==> src/rtl/alu4_acc_ctrl.sv <==
// Accumulator controller for the alu4 slice: a command FIFO feeding an IDLE/EXEC/DONE sequencer.
// Optional sticky-overflow output enabled by defining ALU4_ACC_STICKY_V_EN.
`timescale 1ns/1ps
module alu4_acc_ctrl #(
    parameter int WIDTH = 4,
    parameter int DEPTH = 4
) (
    input  logic             clk,
    input  logic             reset,
    input  logic             cmd_valid,
    output logic             cmd_ready,
    input  logic             cmd_load,
    input  logic [2:0]       cmd_op,
    input  logic [WIDTH-1:0] cmd_data,
    output logic [WIDTH-1:0] alu_a,
    output logic [WIDTH-1:0] alu_b,
    output logic [2:0]       alu_op,
    input  logic [WIDTH-1:0] alu_result,
    input  logic             alu_c,
    input  logic             alu_n,
    input  logic             alu_z,
    input  logic             alu_v,
    output logic [WIDTH-1:0] acc,
    output logic [3:0]       flags,
    output logic             done,
`ifdef ALU4_ACC_STICKY_V_EN
    output logic             v_sticky,
`endif
    output logic             busy
);

    localparam int PTR_W   = (DEPTH > 1) ? $clog2(DEPTH) : 1;
    localparam int CNT_W   = $clog2(DEPTH + 1);
    localparam int ENTRY_W = 1 + 3 + WIDTH;

    typedef enum logic [1:0] {IDLE, EXEC, DONE} state_t;

    state_t             state;
    logic [ENTRY_W-1:0] fifo_mem [DEPTH];
    logic [ENTRY_W-1:0] head;
    logic [PTR_W-1:0]   wr_ptr;
    logic [PTR_W-1:0]   rd_ptr;
    logic [CNT_W-1:0]   count;
    logic               fifo_nempty;
    logic               push;
    logic               pop;
    logic               load_p0;

    function automatic logic [3:0] load_flags(input logic [WIDTH-1:0] d);
        return {1'b0, d[WIDTH-1], (d == '0), 1'b0};
    endfunction

    assign fifo_nempty = (count != '0);
    assign cmd_ready   = (count != CNT_W'(DEPTH));
    assign push        = cmd_valid && cmd_ready;
    assign pop         = ((state == IDLE) || (state == DONE)) && fifo_nempty;
    assign head        = fifo_mem[rd_ptr];
    assign alu_a       = acc;
    assign busy        = (state != IDLE) || fifo_nempty;

    always_ff @(posedge clk) begin
        if (push) begin
            fifo_mem[wr_ptr] <= {cmd_load, cmd_op, cmd_data};
        end
    end

    always_ff @(posedge clk or posedge reset) begin
        if (reset) begin
            wr_ptr <= '0;
            rd_ptr <= '0;
            count  <= '0;
        end else begin
            if (push) wr_ptr <= wr_ptr + 1'b1;
            if (pop)  rd_ptr <= rd_ptr + 1'b1;
            case ({push, pop})
                2'b10:   count <= count + 1'b1;
                2'b01:   count <= count - 1'b1;
                default: count <= count;
            endcase
        end
    end

    // alu_b/alu_op are the registered command; they hold outside EXEC so the ALU sees stable inputs
    always_ff @(posedge clk or posedge reset) begin
        if (reset) begin
            state    <= IDLE;
            load_p0  <= 1'b0;
            alu_b    <= '0;
            alu_op   <= 3'b000;
            acc      <= '0;
            flags    <= 4'b0000;
            done     <= 1'b0;
`ifdef ALU4_ACC_STICKY_V_EN
            v_sticky <= 1'b0;
`endif
        end else begin
            done <= 1'b0;
            case (state)
                IDLE: begin
                    if (fifo_nempty) begin
                        {load_p0, alu_op, alu_b} <= head;
                        state <= EXEC;
                    end
                end
                EXEC: begin
                    if (load_p0) begin
                        acc   <= alu_b;
                        flags <= load_flags(alu_b);
`ifdef ALU4_ACC_STICKY_V_EN
                        v_sticky <= 1'b0;
`endif
                    end else begin
                        acc   <= alu_result;
                        flags <= {alu_c, alu_n, alu_z, alu_v};
`ifdef ALU4_ACC_STICKY_V_EN
                        if (alu_v) v_sticky <= 1'b1;
`endif
                    end
                    done  <= 1'b1;
                    state <= DONE;
                end
                DONE: begin
                    if (fifo_nempty) begin
                        {load_p0, alu_op, alu_b} <= head;
                        state <= EXEC;
                    end else begin
                        state <= IDLE;
                    end
                end
                default: state <= IDLE;
            endcase
        end
    end

endmodule

==> config.mk <==
export PLATFORM = asap7
export DESIGN_NAME = alu4_acc_ctrl
export DESIGN_NICKNAME = d
export VERILOG_FILES = /design/src/rtl/alu4_acc_ctrl.sv
export SDC_FILE = /design/constraint.sdc
export NUM_CORES = 1
export LEC_CHECK = 0
export BUFFER_PORTS_ARGS = -buffer_cell BUFx4_ASAP7_75t_R
export CAP_MARGIN = 15
export CORE_MARGIN = 1
export CORE_UTILIZATION = 62
export CORNER = TC
export DETAILED_ROUTE_END_ITERATION = 12
export PLACE_DENSITY = 0.95
export REMOVE_ABC_BUFFERS = 1
export SLEW_MARGIN = 20
export SYNTH_ARGS = -nofsm -noshare
export SYNTH_HDL_FRONTEND = slang
export SYNTH_SLANG_ARGS = --single-unit
==> constraint.sdc <==
# times in ps, capacitances in fF
create_clock -name clk -period 647 [get_ports clk]
set_input_delay 129.4 -clock clk [delete_from_list [all_inputs] [get_ports clk]]
set_output_delay 129.4 -clock clk [all_outputs]
set_load 2 [all_outputs]
---- Word-level counts from Yosys, hierarchy flattened ----
Memories as Yosys holds them, arrays and structs flattened. A register that Yosys moved wholly into a read port is not among the register bits.
Index checks and enable logic that the tools add are counted.
storage, ports and cells
  flip-flop bits (word level) ............. 18
  bits in writable memories ............... 32
  input bits .............................. 19
  word-level logic and storage cells ...... 38
  output and inout port bits .............. 22
  memories kept ........................... 1
memories
  name      words  bits a word  rd ports  clocked after memory_dff  wr ports  RTL line  source
  fifo_mem  4      8            1         1                         1         39        logic [ENTRY_W-1:0] fifo_mem [DEPTH];
operators by class
  $add $sub $neg .......................... 4
  reductions and logical operators ........ 11
  multiplexer cells ....................... 9
  equal/unequal tests ..................... 6
operators with widths
  cell                                                 count
  2-to-1 mux 4 bit                                     2
  one-hot mux 2 bit (3 select lines)                   1
  one-hot mux 3 bit (2 select lines)                   1
  adder 2 x 1 -> 2 bit, second input constant          2
  equality test 2 x 1 -> 1 bit, second input constant  2
  equality test 2 bit, second input constant           2
  logical NOT 4 bit                                    1
  2-to-1 mux 1 bit                                     4
  nonzero test 2 bit                                   2
  adder 3 x 1 -> 3 bit, second input constant          1
  inequality test 3 bit, second input constant         1
  nonzero test 3 bit                                   1
  subtractor 3 x 1 -> 3 bit, second input constant     1
  logical AND 1 bit                                    2
  logical NOT 2 bit                                    1
  logical OR 1 bit                                     2
  2-to-1 mux 2 bit                                     1
  inequality test 2 bit, second input constant         1
  AND reduction 2 bit                                  1
  OR reduction 2 bit                                   1

---- Depth between registers and ports, before layout ----
Gate-level depths: netlist (run 1).
  depth in word-level cells ............... 5
  gate-level depth with buffers ........... 7
  depth with buffers taken out ............ 5

---- Worst setup path after synthesis (run 1) ----
No wires, ideal clock.
  path type ............................... register -> output
  start point ............................. register count[1]
  end point ............................... output port busy
  setup slack ............................. 363.9 ps
  data arrival time ....................... 153.7 ps
  stages on the path, launching flop included .. 4
  data required time ...................... 517.6 ps
  buffers on the path ..................... 0
  cell sequence ........................... DFFASRHQNx1 AND2x4 AND4x1 INVx1
on the way
  word-level cells in the longest chain between the ends .. 2
ends and longest elaborated chain
  what                      RTL line  source
  start: declaration        43        logic [CNT_W-1:0] count;
  start signal: assignment  76        2'b10: count <= count + 1'b1;
  start signal: assignment  77        2'b01: count <= count - 1'b1;
  start signal: assignment  78        default: count <= count;
  nonzero test 3 bit        53        assign fifo_nempty = (count != '0);
  logical OR 1 bit          59        assign busy = (state != IDLE) || fifo_nempty;
  end: declaration          29        output logic busy
Every way passes these cells.

---- Final worst setup path (run 1) ----
Ends and elaborated chain as after synthesis.

==> results.md, run 1 <==
* Status: completed
* Average wire per standard cell at 1.71 um
* Sequential Area at 19.2 sq um
* Maxcap violations at 0
* Crit path kind: reg2out
* Nets at roughly 380
* Cell area after synthesis at 41.2 sq um
* Port Buffer Count at 40
* Final Critical Period at approximately 380 ps
* Final Max Tran Viols at 0
* Clock Sinks at 58
* Largest net degree at the start of global routing at 27
* N_diodes at 0
* Share of cells above drive strength 1 at 0.318
* Placed wire-length estimate at roughly 530 um
* Mapped Cells at 299
* Overflow after GRT at 0
* Routed wl M3 at 377 um
* Worst-Margin Slew at 214 ps
* Pwr Density at 13,000 nW/um^2
* Antenna Nets Post-Route at 0
* Initial Util at 0.649
* Cts hold-fix bufs at 0
* Multi-input gate area at 16.8 sq um
* Horiz. Die Dim at 10.2 um
* Layout Skew at approximately 5.3 ps
* Final period util at 0.586
* Drt initial violations at 76
* Final instance area at 47.3 sq um
* Commonest non-fill, non-tap cell in the layout: INVx1
* VDD IR-drop max at 0.00275 V
* TNS Setup at 0 ps
* Most frequent cells in the layout: INVx1, BUFx4, AO21x1
* Postcts setup bufs at 0
* Overall power at 0.000614 W
* Clock latency on the worst-skew pair at a little over 60 ps
* Fin. Hold Viols at 0
* Routed wire length at 720 um
* CP endpoint kind: primary output
* WP data required at around 520 ps
* WHS at 56.1 ps
* Mean post-synth cell area at 0.138 sq um
* Placeable Area at 63.4 sq um
* Fillers at 307
* Slew Limit Headroom at 0.333
* Post-DP Area at 45.7 sq um
* CTS buffer count at 9
* H-Tree Level Count at 3
* WL M2 at 245 um
* Vias/cell at 6.45
* Reg2reg path depth at 5
* Synth Register Bits at between 50 and 60
* Critical path startpoint category: flip-flop
* Site row count at 29
* Max stage delay on crit path at 89 ps
* Crit-path cells: AND2x4 -> AND4x1 -> INVx1 -> BUFx4
* Final setup violation count at 0
* Die area at 103 sq um
* Number of global-route vias before repair at roughly 2,600
* Die Ht at 10.2 um
* Fmax at 2640 MHz
* RSZ-0062 raised after global routing: false
* M4 wire length at 72 um
* HP Class: reg2reg
* Clock Tree Buf Depth at 2
* Distinct cells, synth at 32
* Core Util, Final at 0.746
* Yosys warning total at 1
* CP Max Fanout at 6
* Global-route usage over all layers at 0.0917
* IO Pins at 41
* First-pass GRT wire length at 1180 um
* DRC Markers at 0
* CP arrival at 250 ps
* First-pass detailed-route iteration total at 4
* CTS Root Cell: BUFx2
* Placer congestion estimate at 0.542
* Area delta synth->final at 14.8%
* Clock Pin Slew Worst Setup and Hold Paths at 28 ps
* Register area share after synthesis at 0.466
* Slowest CP cell: DFFASRHQNx1
* Post-CTS Resized at 0
* Leakage at 34.9 nW
* Hold depth at 1
* TritonCTS clock tree: built
* DR vias at 2,711
## critical path: cells and delay by family, from the launching register on
kind | cells | cell delay (ps)
flops | 1 | 89
simple gates | 2 | 65
buf+inv | 2 | 34
## sequential cells by signal (all words and copies together), names as in the netlist
name and count:
rd_ptr 2, flags 4, fifo_mem 32, alu_b 4
alu_op 3, done 1, wr_ptr 2, count 3
acc 4, state 2, load_p0 1
## per-layer routing
layer | share of wire | track usage
M7 | 0 | 0
M6 | 0 | 0
M5 | 0.033 | 0.0385
M4 | 0.10 | 0.0288
M3 | 0.52 | 0.193
M2 | 0.34 | 0.186
## metrics by stage
step                      worst slack [ps]  instances
after floorplan                        364        304
after CTS                              267        420
after global placement                 340        402
after global routing                   257        420
final                                  268        420
after detailed placement               338        404
## synthesized netlist by cell type, drive strengths merged
cell       instances  area, sq um
AOI21              5        0.583
NAND2             28         2.68
OR3                8        0.700
XNOR2              5        0.831
INV               53         2.46
AND4               2        0.204
TIEHI              1       0.0437
BUF               20         2.70
AO221              1        0.146
DFFASRHQN         26         9.86
NOR2              18         1.69
OR4                1        0.102
OA211             25         2.92
AO33               1        0.146
OA22               1        0.146
AO21              38         3.38
DFFHQN            32         9.33
AND2               4        0.467
OAI21              1        0.117
AND3              19         1.66
OA21              10         1.02
## layout make-up
class	instances	share of cell area
flip-flops and latches	58	0.406
multi-input cells	167	0.355
repair buffers	42	0.0925
inverters	53	0.0521
well taps	58	0.0358
clock buffers	16	0.0345
tie cells	26	0.0241
## kinds of logic after synthesis
| family | after synthesis | share of synthesized area |
|---|---|---|
| compound gates | 82 | 0.205 |
| xor+xnor | 5 | 0.0202 |
| buf+inv | 73 | 0.125 |
| flops | 58 | 0.466 |
| other cells | 1 | 0.00106 |
| simple gates | 80 | 0.182 |
## power by group
group	total [W]	internal [W]	leakage, nW	switching [W]
Sequential	0.000250	0.000196	12.0	0.0000542
Clock	0.0000780	0.0000404	1.88	0.0000377
Combinational	0.000286	0.000156	21.0	0.000131
## worst paths after layout
path	startpoint	end	slack, ps
max in group asynchronous	reset	alu_op[2]	483
worst min register to register	flags[2]	flags[2]	56
min in group asynchronous	reset	flags[1]	126
worst max register to register	count[0]	rd_ptr[1]	364
worst min-delay path	flags[2]	flags[2]	56
worst max-delay path	count[1]	busy	268
(Power assumes the default switching activity.)
==> run 2, diff against run 1 <==
--- a/config.mk
+++ b/config.mk
@@ -8,10 +8,10 @@
 export BUFFER_PORTS_ARGS = -buffer_cell BUFx4_ASAP7_75t_R
 export CAP_MARGIN = 15
 export CORE_MARGIN = 1
-export CORE_UTILIZATION = 62
+export CORE_UTILIZATION = 58
 export CORNER = TC
 export DETAILED_ROUTE_END_ITERATION = 12
-export PLACE_DENSITY = 0.95
+export PLACE_DENSITY = 0.91
 export REMOVE_ABC_BUFFERS = 1
 export SLEW_MARGIN = 20
 export SYNTH_ARGS = -nofsm -noshare
==> constraint.sdc (replaced) <==
# times in ps, capacitances in fF
create_clock -name clk -period 360 [get_ports clk]
set_input_delay 72 -clock clk [delete_from_list [all_inputs] [get_ports clk]]
set_output_delay 72 -clock clk [all_outputs]
set_load 2 [all_outputs]
==> run 2 against run 1 <==
  * Flip-flop and latch count stayed put
  * Count of clock-buffer cells in the layout is 3 lower
  * Global-route usage is 1.4 points lower
  * Design area hardly changed
  * Total power is 78% higher
  * Hold slack worse by 20 ps
  * Non-clock buffer count stayed put
  * Largest power group unchanged
  * Highest routed layer unchanged
==> results.md, run 2 (synthesis gave the netlist of run 1 again) <==
* H-Tree Level Count at 3
* Antenna Nets Post-Route at 0
* Average wire per standard cell at 1.56 um
* CP arrival at 253 ps
* Maxcap violations at 0
* Largest net degree at the start of global routing at 34
* Horiz. Die Dim at 10.4 um
* Pwr Density at 23,200 nW/um^2
* First-pass GRT wire length at 1080 um
* Die area at approximately 110 sq um
* Fin. Hold Viols at 0
* TritonCTS clock tree: built
* VDD IR-drop max at 0.00544 V
* Initial Util at 0.608
* Drt initial violations at 28
* Share of cells above drive strength 1 at 0.318
* Placer congestion estimate at 0.537
* CP Max Fanout at 6
* HP Class: in2reg
* IO Pins at 41
* Routed wire length at 660 um
* Final setup violation count at 0
* Comb power frac at 0.474
* Number of global-route vias before repair at 2,428
* Leakage at approximately 35 nW
* Seq pwr share at 0.395
* Final Max Tran Viols at 0
* DR vias at 2,650
* Sw Share at 0.362
* Fmax at 3080 MHz
* M4 wire length at 67 um
* WL M2 at 265 um
* CP endpoint kind: primary output
* RSZ-0062 raised after global routing: false
* Switching pwr at roughly 0.00040 W
* Max reg flops at 32
* Post-CTS Resized at 0
* Critical path startpoint category: flip-flop
* Internal cell power at 0.000699 W
* Die Ht at between 10 and 15 um
* Slew Limit Headroom at 0.324
* Top reg by flops: fifo_mem
* CTS Root Cell: BUFx2
* Hold depth at 2
* Cts hold-fix bufs at 0
* Status: completed
* Vias/cell at 6.28
* Nets at 376
* Overflow after GRT at 0
* Worst r2r src: count[0]
* Clock Sinks at 58
* Worst-Margin Slew at 216 ps
* N_diodes at 0
* Area delta synth->final at 14.7%
* Site row count at 30
* Most frequent cells in the layout: INVx1, BUFx4, AO21x1
* Placeable Area at 67.8 sq um
* Placed wire-length estimate at ~470 um
* Clock Pin Slew Worst Setup and Hold Paths at 32 ps
* First-pass detailed-route iteration total at 2
* Commonest non-fill, non-tap cell in the layout: INVx1
* Routed wl M3 at 309 um
* Reg2reg path depth at 5
* Pre-CTS WS at 85.5 ps
* Worst Setup SP: count[0]
* Clock latency on the worst-skew pair at 63 ps
* WP data required at 288 ps
* Crit path kind: reg2out
* Min-delay src: cmd_op[0]
* CTS buffer count at 9
* Global-route usage over all layers at 0.0773
* TNS Setup at 0 ps
* Overall power at about 0.0011 W
* Postcts setup bufs at 0
* Port Buffer Count at 40
* DRC Markers at 0
* Fin worst setup slack at 35.0 ps
* Final Critical Period at 325 ps
* Clock Tree Buf Depth at 2
* Layout Skew at between 6 and 7 ps
* Clk pwr share at 0.131
* Final period util at 0.903
-- run 2: critical path, stage by stage (launching register included) --
cell and delay [ps]:
DFFASRHQNx1 91, AND2x4 32, AND4x1 32, INVx1 9, BUFx4 26
-- run 2: area by class of cell --
type | instances | area, sq um
sequential | 58 | 19.2
timing repair buffer | 42 | 4.26
clock buffer | 13 | 1.44
inverter | 53 | 2.46
clock inverter | 3 | 0.219
tie | 26 | 1.14
multi-input combinational | 167 | 16.8
fill | 334 | 20.5
tap | 60 | 1.75
-- run 2: layer usage --
metal / GRT usage / share of wire / up-vias
M7: 0 / 0 / -
M6: 0 / 0 / 0
M5: 0.0304 / 0.027 / 0
M4: 0.0314 / 0.10 / 21
M3: 0.145 / 0.47 / 147
M2: 0.174 / 0.40 / 1422
M1: - / - / 1060
-- run 2: through the flow --
step,instance area (sq um),cells,hold WS [ps],utilization
global route,47.3,422,30.6,0.697
finish,47.3,422,36.2,0.697
global placement,45.6,406,57.9,0.672
CTS,47.3,422,34.7,0.697
floorplan,39.6,304,56.0,-
detailed placement,45.6,406,58.2,0.672
-- run 2: worst paths after layout --
check / to / slack, ps
setup reg to reg: rd_ptr[1] / 77
max in group asynchronous: rd_ptr[0] / 253
setup / recovery: busy / 35
min in group asynchronous: flags[2] / 66
hold / removal: fifo_mem[3][4] / 36
hold reg to reg: acc[2] / 55
-- run 2: power groups by stage --
stage,combinational (W),sequential [W],clock [W]
2_1_floorplan,0.000391,0.000456,0
3_3_place_gp,0.000511,0.000440,0
3_5_place_dp,0.000518,0.000442,0
4_1_cts,0.000520,0.000434,0.000143
5_1_grt,0.000545,0.000440,0.000150
6_report,0.000520,0.000433,0.000143
==> run 3, diff against run 2 <==
--- a/config.mk
+++ b/config.mk
@@ -5,13 +5,14 @@
 export SDC_FILE = /design/constraint.sdc
 export NUM_CORES = 1
 export LEC_CHECK = 0
+export ABC_AREA = 1
 export BUFFER_PORTS_ARGS = -buffer_cell BUFx4_ASAP7_75t_R
 export CAP_MARGIN = 15
 export CORE_MARGIN = 1
-export CORE_UTILIZATION = 58
+export CORE_UTILIZATION = 59
 export CORNER = TC
 export DETAILED_ROUTE_END_ITERATION = 12
-export PLACE_DENSITY = 0.91
+export PLACE_DENSITY = 0.92
 export REMOVE_ABC_BUFFERS = 1
 export SLEW_MARGIN = 20
 export SYNTH_ARGS = -nofsm -noshare
==> run 3 against run 2 <==
  * Sequential power is 7.9% lower
  * Register-to-register slack about the same
  * Utilization increased by 1.6 points
  * Non-clock buffer count increased by 3
  * Clock power shrank 17%
  * Count of clock-buffer cells in the layout is the same
  * Highest routed layer unchanged
==> results.md, run 3 <==
* Vias/cell at around 6.1
* CP endpoint kind: primary output
* Synth Register Bits at between 50 and 60
* Area delta synth->final at 14.9%
* Area leader, netlist: DFFASRHQNx1
* Status: completed
* Largest net degree at the start of global routing at 27
* Number of global-route vias before repair at 2,649
* Register area share after synthesis at 0.428
* TritonCTS clock tree: built
* Distinct cells, synth at 24
* Crit path kind: reg2out
* Clock latency on the worst-skew pair at approximately 60 ps
* DR vias at 2,833
* Nets at ~420
* First-pass detailed-route iteration total at 3
* Crit-path cells: AND2x2 -> NAND2x1 -> OR3x1 -> BUFx4
* Top reg by flops: fifo_mem
* Layout Skew at 5.57 ps
* Max reg flops at 32
* Crit path max-delay family: simple AND/OR/NAND/NOR gates
* Placeable Area at 72.3 sq um
* Pwr Density at 21,800 nW/um^2
* Final Critical Period at around 330 ps
* Most common cell in the synthesized netlist: OAI21x1
* Antenna Nets Post-Route at 0
* Mapped Cells at roughly 340
* Overflow after GRT at 0
* Top post-synthesis cells by area: DFFASRHQNx1, DFFHQNx1, OAI21x1
* CTS buffer count at 9
* H-Tree Level Count at 3
* DRC Markers at 0
* WHS at 35.0 ps
* Ys flop type: DFFHQNx1
* Critical path startpoint category: flip-flop
* Port Buffer Count at 40
* Fillers at 364
* Post-route insts no fill at 466
* CP Max Fanout at 5
* CP arrival at 256 ps
* Placer congestion estimate at ~0.54
* Postcts setup bufs at 0
* Share of cells above drive strength 1 at 0.171
* Slew Limit Headroom at 0.324
* Commonest cells post-synth: OAI21x1, INVx1, NAND2x1
* Most frequent cells in the layout: OAI21x1, INVx1, BUFx4
* Initial Util at 0.620
* Cts hold-fix bufs at 0
* VDD IR-drop max at 0.00499 V
* Yosys warning total at 1
* Fin. Hold Viols at 0
* HP Class: in2reg
* Average wire per standard cell at between 1 and 1.5 um
* Synth async-reset ratio at 0.448
* CP Buf/Inv Count at 1
* Die area at approximately 110 sq um
* Final setup violation count at 0
* Horiz. Die Dim at 10.7 um
* Placed insts at between 400 and 500
* TNS Setup at 0 ps
* Clock Pin Slew Worst Setup and Hold Paths at 30 ps
* Die Ht at 10.7 um
* Placed wire-length estimate at 536 um
* Fmax at 3050 MHz
* IO Pins at slightly above 40
* N_diodes at 0
* Final Max Tran Viols at 0
* Post-CTS Resized at 0
* CTS Root Cell: BUFx2
* Cell area after synthesis at 44.8 sq um
* Area share of the largest cell type after synthesis at 0.220
* Clock Tree Buf Depth at 2
* Worst-Margin Slew at roughly 220 ps
* Max stage delay on crit path at approximately 83 ps
* Site row count at 31
* Commonest non-fill, non-tap cell in the layout: OAI21x1
* Drt initial violations at 68
* First-pass GRT wire length at 1160 um
* Global-route usage over all layers at 0.0791
* Maxcap violations at 0
* Leakage at 35.3 nW
* Mean post-synth cell area at 0.131 sq um
* WP data required at 288 ps
* Clock Sinks at 58
* Final period util at 0.912
* Slowest CP cell: DFFASRHQNx1
* RSZ-0062 raised after global routing: false
* Routed wire length at 674 um
-- run 3: worst register-to-register path, delay by kind of cell, from the launching register on --
family / cells / stage delay (ps)
buffers and inverters: 1 / 60
AND/OR/NAND/NOR: 2 / 55
flip-flops: 1 / 85
AO/OA/AOI/OAI: 3 / 65
-- run 3: worst paths after layout --
kind / depth (start not counted) / from / slack [ps] / end
worst max-delay path: 4 / count[0] / 32 / busy
worst min-delay path: 3 / alu_result[3] / 35 / acc[3]
worst max register to register: 6 / count[0] / 77 / count[2]
worst min register to register: 1 / acc[1] / 57 / acc[1]
max in group asynchronous: 2 / reset / 252 / alu_b[0]
min in group asynchronous: 2 / reset / 70 / flags[0]
-- run 3: area by class of cell --
cell class | count | area (sq um) | share of cell area
Inverter | 68 | 3.02 | 0.0586
Timing Repair Buffer | 45 | 4.52 | 0.0877
Multi-Input combinational cell | 192 | 20.6 | 0.399
Tie cell | 26 | 1.14 | 0.0221
Clock inverter | 2 | 0.146 | 0.00283
Sequential cell | 58 | 19.2 | 0.372
Clock buffer | 13 | 1.15 | 0.0224
Tap cell | 62 | 1.81 | 0.0351
-- run 3: cell families (layout without fill, tap and decap cells) --
| family | after synthesis | after routing | synth area share |
|---|---|---|---|
| AOI/OAI and AO/OA | 120 | 120 | 0.306 |
| xor gates and xnor gates | 5 | 5 | 0.0185 |
| and+or+nand+nor | 67 | 67 | 0.134 |
| DFF | 58 | 58 | 0.428 |
| buffers and inverters | 91 | 128 | 0.113 |
| other | 1 | 26 | 0.000975 |
-- run 3: power breakdown --
part,internal [W],switching [W],leakage (nW)
Clock,0.0000513,0.0000670,1.40
Sequential,0.000342,0.0000569,11.8
Combinational,0.000228,0.000378,22.2
-- run 3: per-layer routing --
| layer | wire, um | up-vias | part of all wire | GRT usage |
|---|---|---|---|---|
| M1 | - | 1157 | - | - |
| M2 | 266 | 1527 | 0.39 | 0.181 |
| M7 | 0 | - | 0 | 0 |
| M4 | 61 | 23 | 0.091 | 0.0234 |
| M5 | 18 | 0 | 0.027 | 0.0311 |
| M3 | 327 | 126 | 0.49 | 0.152 |
| M6 | 0 | 0 | 0 | 0 |
-- run 3: per-stage QoR --
stage | instance area (sq um) | total power [W] | setup WS, ps | utilization
after detailed placement | 50.2 | 0.00102 | 79.1 | 0.695
after global routing | 51.5 | 0.00117 | 19.8 | 0.713
final | 51.5 | 0.00112 | 31.9 | 0.713
after global placement | 50.2 | 0.00100 | 83.5 | 0.695
after floorplan | 43.9 | 0.000900 | -5.20 | -
after CTS | 51.5 | 0.00113 | 29.5 | 0.713
